$ cat src/rtl/movegen_pkg.sv
// Shared definitions for the move-generation sequencer: piece codes, generator
// register indices, board geometry and scheduler state encodings.
package movegen_pkg;

    typedef enum logic [2:0] {
        EMPTY  = 3'd0,
        PAWN   = 3'd1,
        KNIGHT = 3'd2,
        BISHOP = 3'd3,
        ROOK   = 3'd4,
        QUEEN  = 3'd5,
        KING   = 3'd6
    } piece_e;

    localparam logic [2:0] GREG_START = 3'd0;
    localparam logic [2:0] GREG_SRC   = 3'd1;
    localparam logic [2:0] GREG_DEST  = 3'd2;
    localparam logic [2:0] GREG_X     = 3'd3;
    localparam logic [2:0] GREG_Y     = 3'd4;

    localparam logic [31:0] BOARD_BYTES = 32'd256;

    localparam logic [3:0] S_IDLE   = 4'd0;
    localparam logic [3:0] S_RD_SQ  = 4'd1;
    localparam logic [3:0] S_WT_SQ  = 4'd2;
    localparam logic [3:0] S_DECIDE = 4'd3;
    localparam logic [3:0] S_GEN_WR = 4'd4;
    localparam logic [3:0] S_GEN_RD = 4'd5;
    localparam logic [3:0] S_ACCUM  = 4'd6;
    localparam logic [3:0] S_NEXT   = 4'd7;
    localparam logic [3:0] S_DONE   = 4'd8;

    // Magnitude of a signed 8-bit piece code; -128 maps to 128 so it reads as invalid.
    function automatic logic [7:0] piece_mag(input logic [7:0] pc);
        return pc[7] ? (~pc + 8'd1) : pc;
    endfunction

endpackage

$ cat src/rtl/movegen_sched.sv
// Scans a 64-square board in SDRAM and dispatches each own-colour piece to its
// generator, packing generated boards contiguously into the destination buffer.
module movegen_sched
    import movegen_pkg::*;
#(
    parameter logic [31:0] GEN_BASE      = 32'h0000_1000,
    parameter logic [31:0] GEN_STRIDE    = 32'h0000_0040,
    parameter logic [31:0] MAX_PER_PIECE = 32'd27
) (
    input  logic        clk,
    input  logic        rst_n,
    output logic        slave_waitrequest,
    input  logic [3:0]  slave_address,
    input  logic        slave_read,
    output logic [31:0] slave_readdata,
    input  logic        slave_write,
    input  logic [31:0] slave_writedata,
    input  logic        mem_waitrequest,
    output logic [31:0] mem_address,
    output logic        mem_read,
    input  logic [31:0] mem_readdata,
    input  logic        mem_readdatavalid,
    input  logic        gen_waitrequest,
    output logic [31:0] gen_address,
    output logic        gen_read,
    input  logic [31:0] gen_readdata,
    output logic        gen_write,
    output logic [31:0] gen_writedata
);

    logic [3:0]  state_reg;
    logic [5:0]  sq_reg;
    logic [7:0]  pc_reg;
    logic [2:0]  widx_reg;
    logic [31:0] win_reg;
    logic [7:0]  count_reg;
    logic [31:0] src_reg;
    logic [31:0] dest_reg;
    logic        side_reg;
    logic [31:0] cap_reg;
    logic [31:0] total_reg;
    logic [31:0] disp_reg;
    logic [31:0] dest_ptr_reg;
    logic        done_reg;
    logic        ovf_reg;
    logic        bad_reg;

    logic [7:0]  pc_mag;
    logic [2:0]  gen_idx;
    logic        wrong_side;
    logic        bad_piece;
    logic        no_room;
    logic        start_cmd;
    logic        unused_bits;

    assign slave_waitrequest = 1'b0;
    assign unused_bits = ^{slave_read, mem_readdata[31:8], gen_readdata[31:8]};

    assign start_cmd = slave_write && (slave_address == 4'd0) && (state_reg == S_IDLE);

    always_comb begin
        pc_mag     = piece_mag(pc_reg);
        gen_idx    = pc_mag[2:0] - 3'd1;
        wrong_side = (pc_reg == 8'd0) || (pc_reg[7] != side_reg);
        bad_piece  = (pc_mag > {5'd0, KING}) || (pc_reg == 8'h80);
        no_room    = ({1'b0, total_reg} + {1'b0, MAX_PER_PIECE}) > {1'b0, cap_reg};
    end

    always_comb begin
        slave_readdata = '0;
        case (slave_address)
            4'd0: slave_readdata = {29'd0, bad_reg, ovf_reg, done_reg};
            4'd1: slave_readdata = src_reg;
            4'd2: slave_readdata = dest_reg;
            4'd3: slave_readdata = {31'd0, side_reg};
            4'd4: slave_readdata = cap_reg;
            4'd5: slave_readdata = total_reg;
            4'd6: slave_readdata = disp_reg;
            default: slave_readdata = '0;
        endcase
    end

    // Bus strobes and addresses depend only on state, so reset silences them at once.
    assign mem_read  = (state_reg == S_RD_SQ);
    assign gen_write = (state_reg == S_GEN_WR);
    assign gen_read  = (state_reg == S_GEN_RD);

    assign mem_address = mem_read ? (src_reg + {24'd0, sq_reg, 2'b00}) : 32'hFFFF_FFFF;

    always_comb begin
        gen_address   = 32'hFFFF_FFFF;
        gen_writedata = '0;
        if (gen_write) begin
            gen_address = win_reg + {27'd0, widx_reg, 2'b00};
            case (widx_reg)
                GREG_SRC:  gen_writedata = src_reg;
                GREG_DEST: gen_writedata = dest_ptr_reg;
                GREG_X:    gen_writedata = {29'd0, sq_reg[2:0]};
                GREG_Y:    gen_writedata = {29'd0, sq_reg[5:3]};
                default:   gen_writedata = 32'd1;
            endcase
        end else if (gen_read) begin
            gen_address = win_reg + {27'd0, GREG_START, 2'b00};
        end
    end

    always_ff @(posedge clk or negedge rst_n) begin
        if (!rst_n) begin
            state_reg    <= S_IDLE;
            sq_reg       <= '0;
            pc_reg       <= '0;
            widx_reg     <= '0;
            win_reg      <= '0;
            count_reg    <= '0;
            src_reg      <= '0;
            dest_reg     <= '0;
            side_reg     <= 1'b0;
            cap_reg      <= '0;
            total_reg    <= '0;
            disp_reg     <= '0;
            dest_ptr_reg <= '0;
            done_reg     <= 1'b0;
            ovf_reg      <= 1'b0;
            bad_reg      <= 1'b0;
        end else begin
            if (slave_write && (state_reg == S_IDLE)) begin
                case (slave_address)
                    4'd1: src_reg  <= slave_writedata;
                    4'd2: dest_reg <= slave_writedata;
                    4'd3: side_reg <= slave_writedata[0];
                    4'd4: cap_reg  <= slave_writedata;
                    default: ;
                endcase
            end

            case (state_reg)
                S_IDLE: begin
                    if (start_cmd) begin
                        done_reg     <= 1'b0;
                        ovf_reg      <= 1'b0;
                        bad_reg      <= 1'b0;
                        total_reg    <= '0;
                        disp_reg     <= '0;
                        sq_reg       <= '0;
                        dest_ptr_reg <= dest_reg;
                        state_reg    <= S_RD_SQ;
                    end
                end
                S_RD_SQ: begin
                    if (!mem_waitrequest) state_reg <= S_WT_SQ;
                end
                S_WT_SQ: begin
                    if (mem_readdatavalid) begin
                        pc_reg    <= mem_readdata[7:0];
                        state_reg <= S_DECIDE;
                    end
                end
                S_DECIDE: begin
                    if (wrong_side) begin
                        state_reg <= S_NEXT;
                    end else if (bad_piece) begin
                        bad_reg   <= 1'b1;
                        state_reg <= S_NEXT;
                    end else if (no_room) begin
                        ovf_reg   <= 1'b1;
                        state_reg <= S_DONE;
                    end else begin
                        win_reg   <= GEN_BASE + ({29'd0, gen_idx} * GEN_STRIDE);
                        widx_reg  <= GREG_SRC;
                        state_reg <= S_GEN_WR;
                    end
                end
                S_GEN_WR: begin
                    // Argument registers 1..4 first, then the start register 0.
                    if (!gen_waitrequest) begin
                        if (widx_reg == GREG_START) begin
                            state_reg <= S_GEN_RD;
                        end else if (widx_reg == GREG_Y) begin
                            widx_reg <= GREG_START;
                        end else begin
                            widx_reg <= widx_reg + 3'd1;
                        end
                    end
                end
                S_GEN_RD: begin
                    if (!gen_waitrequest) begin
                        count_reg <= gen_readdata[7:0];
                        state_reg <= S_ACCUM;
                    end
                end
                S_ACCUM: begin
                    total_reg    <= total_reg + {24'd0, count_reg};
                    dest_ptr_reg <= dest_ptr_reg + ({24'd0, count_reg} * BOARD_BYTES);
                    disp_reg     <= disp_reg + 32'd1;
                    state_reg    <= S_NEXT;
                end
                S_NEXT: begin
                    if (sq_reg == 6'd63) begin
                        state_reg <= S_DONE;
                    end else begin
                        sq_reg    <= sq_reg + 6'd1;
                        state_reg <= S_RD_SQ;
                    end
                end
                S_DONE: begin
                    done_reg  <= 1'b1;
                    state_reg <= S_IDLE;
                end
                default: state_reg <= S_IDLE;
            endcase
        end
    end

endmodule

$ cat config.mk
export PLATFORM = ihp-sg13g2
export DESIGN_NAME = movegen_sched
export DESIGN_NICKNAME = d
export VERILOG_FILES = /design/src/rtl/movegen_pkg.sv /design/src/rtl/movegen_sched.sv
export SDC_FILE = /design/constraint.sdc
export NUM_CORES = 1
export LEC_CHECK = 0
export ABC_AREA = 0
export ABC_CLOCK_PERIOD_IN_PS = 3220
export BUFFER_PORTS_ARGS = -buffer_cell sg13g2_buf_2
export CORE_MARGIN = 22
export CORE_UTILIZATION = 49
export DETAILED_ROUTE_END_ITERATION = 6
export GPL_TIMING_DRIVEN = 0
export PLACE_DENSITY = 0.75
export SKIP_LAST_GASP = 1
export SYNTH_ARGS = -nofsm -noshare
export SYNTH_HDL_FRONTEND = slang
export SYNTH_SLANG_ARGS = --single-unit
$ cat constraint.sdc
create_clock -name clk -period 3.22 [get_ports clk]
set_input_delay 0.322 -clock clk [delete_from_list [all_inputs] [get_ports clk]]
set_output_delay 0.322 -clock clk [all_outputs]
set_load 0.005 [all_outputs]
After elaboration in Yosys (flattened, before gate mapping):

Index checks and enable logic that the tools add are counted.

* register bits: 257
* output and inout bits: 132
* word-level logic and storage cells: 138

* add/sub/neg operators: 11
* $lt $le $gt $ge: 2
* eq/ne operators: 34
* mux-type cells: 42
* bitwise logic cells: 5
* reductions and logical operators: 28

Operator list (number)
* $pmux W32 S7: 1
* $mux W32: 6
* $pmux W32 S2: 3
* $pmux W32 S4: 1
* $add A32 B8 Y32: 2
* $mux W4: 10
* $add A32 B5 Y33 const B: 1
* $gt A33 B32 Y1: 1
* $add A32 B1 Y32 const B: 1
* $add A32 B16 Y32: 1
* $add A32 B5 Y32: 1
* $pmux W4 S8: 1
* $eq A4 B3 Y1 const B: 7
* $ne A2 B2 Y1 const B: 12
* $mux W3: 6
* $eq A4 B2 Y1 const B: 4
* $reduce_and A2 Y1: 8
* $add A13 B9 Y14 const A: 1
* $mux W6: 2
* $pmux W6 S2: 1
* $reduce_and A6 Y1: 2
* $reduce_bool A2 Y1: 5
* $add A8 B1 Y8 const B: 1
* $eq A4 B1 Y1 const B: 2
* other kinds (26): 42

Logic depth before layout (Yosys ltp):

* word-level depth: 8
* mapped depth: 17
* gate-level depth less buffers: 11

Worst setup path before layout:

No wires, ideal clock.

* path type: register to register
* from: reg total_reg[19]
* to: reg win_reg[6]
* setup time: 122 ps
* arrival: 2116 ps
* required time: 3098 ps
* slack: 982 ps
* cell stages (with the launch flop): 15
* clock period less this slack: 2238 ps
* cell sequence: dfrbpq_1 buf_1 nand4_1 buf_2 or2_1 buf_1 nor4_1 mux2_1 nor4_1 nand4_1 or4_1 or3_1 a21oi_1 buf_2 mux2_1

* cells in the longest elaborated chain, start to end: 4

RTL lines
* start, declared: RTL line movegen_sched.sv:41 `logic [31:0] total_reg;`
* start signal, assigned: RTL line movegen_sched.sv:192 `total_reg <= total_reg + {24'd0, count_reg};`
* $add A32 B5 Y33: RTL line movegen_sched.sv:66 `no_room = ({1'b0, total_reg} + {1'b0, MAX_PER_PIECE}) > {1'b0, cap_reg};`
* $gt A33 B32 Y1: RTL line movegen_sched.sv:66
* $not A1 Y1 (no source line)
* $reduce_and A4 Y1 (no source line)
* end signal, assigned: RTL line movegen_sched.sv:168 `win_reg <= GEN_BASE + ({29'd0, gen_idx} * GEN_STRIDE);`
* end, declared: RTL line movegen_sched.sv:35 `logic [31:0] win_reg;`

No other way between the ends.
A chain may end at the register's enable or synchronous reset.

Worst setup path in the final report:

* from: reg total_reg[1]
* to: reg win_reg[8]

Same word-level chain as after synthesis.

==> impl_metrics.toml <==
[logic_synthesis]
ys_seq_area_share_pct = 41.0
synth_area_um2 = 27400
synth_cells = 1865
avgSynthCellArea_um2 = 14.7
ys_ff_latch = 229
yosys_warnings = 1
synth_nets = 1972
synth_cell_types = 36

[die]
io_pins = 239
rows = 62
die_x_um = 280
fp.coreArea_um2 = 55300
num_tap_cells = 0
start_util_pct = 49.4
die_h_um = 280
die_area_um2 = 78600

[global_routing]
first_global_vias = 14564
gr-total-overflow = 0
antenna_found_initial = 0
grt_max_degree = 9
grt_pass1_wl_um = 112000
grt_util_all_layers_pct = 12.6

[setup_path]
crit_top_cell = "buf_2"
critical-path-slowest-cell = "or4_1"
path_cells = "buf_4, buf_2, o21ai_1, buf_2, buf_1, a21oi_2, buf_2, buf_2, and3_1, mux2_1, nor4_1, nand4_1, or4_1, or3_1, a21oi_1, buf_2, mux2_1"
max_stage_delay_ns = 0.27
timing_worst_setup_path_type = "register to register"
worst-path-buf-inv = 7
startpoint = "total_reg[1]$_DFFE_PN0P_"
worstPathArrival_ns = 3.23
cp_max_fo = 8
crit_path_end_kind = "register"
rr_startpoint = "total_reg[1]$_DFFE_PN0P_"
path_delay_family = "simple AND/OR/NAND/NOR gates"
timing.critical_path.from_type = "register"
required_ns = 3.40

[drt]
vias = 15162
avgViaCountPerCell = 6.79
route.detailed.drc = 0
routedWlPerCell_um = 34.6
drt_wl_total_um = 77300
firstDrtPassIters = 5
drtIter0Drc = 1177
ant_nets = 0

[timing]
max_freq_mhz = 328
rsz0062_at_grt = "yes"
setup_viol = 0
finClkSkew_ns = 0.0127
period_needed_ns = 3.05
drv_fanout = 0
post-route-period-util_pct = 94.8
hold_viol_final = 0
finalMaxSlewViolations = 0
slew_headroom_pct = 84.3
tightestPinTransition_ns = 0.394

[min_path]
min_path_type = "primary input to register"
min_from = "mem_readdata[0]"

[power]
total_power_mw = 13.5
p_int_mw = 9.17
p_switching_mw = 4.29
power_frac_seq_pct = 43.3
p_per_area_nw_per_um2 = 423
power_switching_share_pct = 31.9
ir_drop_v = 0.00819
p_leak_nw = 1660
pwr-share-comb_pct = 37.6
pwr-share-clk_pct = 19.0

[finish]
syn_to_final_growth_pct = 16.2
drive_gt1_share_pct = 12.4
fin_nets = 2338
final_util_pct = 57.4
antennaDiodeCount = 0
final_area_um2 = 31800

[run]
drv_cap = 0

[cts]
cts-htree-levels = 3
clockBufferDepth = 3
clkSinkCount = 229
cts.clk_slew.worst_paths_ns = 0.03
tritoncts = "built"
cts_buffers = 38
root_buffer = "buf_8"
clock_latency_ns = 0.30

[placement]
place_area_um2 = 30000
place.gp.congestion = 0.522
io_buffers = 183
post-dp-hpwl_um = 63200

[status]
status = "finished clean"
routing by layer:
metal | wire length (um) | GRT usage (%) | vias to the layer above | part of all wire [%]
Metal1 | - | - | 7232 | -
Metal2 | 36800 | 31.1 | 7041 | 48
Metal3 | 33000 | 19.1 | 873 | 43
Metal4 | 7410 | 1.67 | 16 | 9.6
Metal5 | 107 | 0 | - | 0.14
cell usage in the layout (no fill, tap or decap), types with 7 or more instances in the layout:
cell / n
and4_1: 15
nand2b_1: 35
buf_8: 14
nand2_1: 176
mux2_1: 151
buf_1: 392
buf_2: 213
nand4_1: 37
a21oi_1: 53
nor2b_1: 13
buf_16: 32
a221oi_1: 20
and2_1: 38
a21o_1: 16
nor3_1: 30
nor2_1: 146
o21ai_1: 131
xor2_1: 34
or3_1: 9
nand3_1: 124
inv_1: 77
xnor2_1: 49
dfrbpq_1: 229
or2_1: 26
a22oi_1: 117
nor4_1: 15
and3_1: 13
nand3b_1: 7
logic make-up (layout without fill, tap and decap cells):
| logic type | count (synthesis) | count (layout) | synth area share [%] |
|---|---|---|---|
| AND/OR/NAND/NOR | 696 | 696 | 22.2 |
| multiplexers | 151 | 151 | 10.0 |
| buffers and inverters | 367 | 735 | 9.71 |
| flip-flops | 229 | 229 | 41.0 |
| other | 1 | 1 | 0.0265 |
| AO/OA/AOI/OAI | 338 | 338 | 12.6 |
| XOR/XNOR | 83 | 83 | 4.40 |
per-stage QoR:
stage,setup TNS (ns),hold slack [ns],cells,worst slack (ns)
floorplan,0,0.262,1865,0.982
global placement,-24.10,0.293,2048,-0.229
detailed placement,0,0.302,2186,0.0209
CTS,0,0.154,2232,0.0411
global route,-0.0256,0.155,2233,-0.0256
finish,0,0.191,2233,0.168
area by class of cell:
type | instances | area [um2]
clock buffers | 42 | 1690
flip-flops and latches | 229 | 11200
multi-input cells | 1268 | 13500
repair buffers | 326 | 2720
tie cells | 1 | 7.26
fillers | 3004 | 23600
inverters | 78 | 426
plain buffers | 289 | 2240
synth_stat cells, drive strengths merged:
library cell | instances | share of area (%)
a21o | 16 | 0.74
a21oi | 54 | 1.8
a221oi | 20 | 1.1
a22oi | 117 | 4.6
and2 | 38 | 1.3
and3 | 13 | 0.60
and4 | 15 | 0.80
buf | 289 | 8.2
dfrbpq | 229 | 41
inv | 78 | 1.6
mux2 | 151 | 10
nand2 | 176 | 4.7
nand2b | 35 | 1.2
nand3 | 124 | 4.1
nand3b | 7 | 0.32
nand4 | 37 | 1.5
nor2 | 147 | 3.9
nor2b | 15 | 0.52
nor3 | 32 | 1.1
nor4 | 19 | 0.88
o21ai | 131 | 4.3
or2 | 26 | 0.86
or3 | 9 | 0.42
or4 | 3 | 0.16
tielo | 1 | 0.027
xnor2 | 49 | 2.6
xor2 | 34 | 1.8
worst register-to-register path, stage by stage, from the launching register on:
cell and delay [ns]:
dfrbpq_1 0.17, buf_4 0.09, buf_2 0.13, o21ai_1 0.09, buf_2 0.09, buf_1 0.17, a21oi_2 0.17, buf_2 0.14
buf_2 0.16, and3_1 0.16, mux2_1 0.21, nor4_1 0.23, nand4_1 0.19, or4_1 0.27, or3_1 0.22, a21oi_1 0.11
buf_2 0.15, mux2_1 0.18
power groups by stage:
stage | registers (mW) | logic (mW) | clock network [mW]
after floorplan | 5.69 | 3.29 | 0
after global placement | 5.87 | 4.57 | 0
after detailed placement | 5.86 | 4.93 | 0
after CTS | 5.83 | 4.98 | 2.56
after global routing | 5.91 | 5.52 | 2.66
final | 5.83 | 5.06 | 2.56
path summary, 6_finish.rpt:
path,endpoint,slack (ns),depth (start not counted)
max,win_reg[8]$_DFFE_PN0P_,0.17,17
min,pc_reg[0]$_DFFE_PN0P_,0.19,3
min in group asynchronous,src_reg[21]$_DFFE_PN0P_,0.42,2
max reg2reg,win_reg[8]$_DFFE_PN0P_,0.17,17
min reg2reg,win_reg[12]$_DFFE_PN0P_,0.31,1
max in group asynchronous,cap_reg[12]$_DFFE_PN0P_,1.88,5
what timing repair did:
action	in CTS	in global routing
gates resized for setup	1	9
setup buffers	4	1
setup endpoints to repair	5	14
hold buffers	0	0
pin swaps	3	3
(Power assumes the default switching activity.)
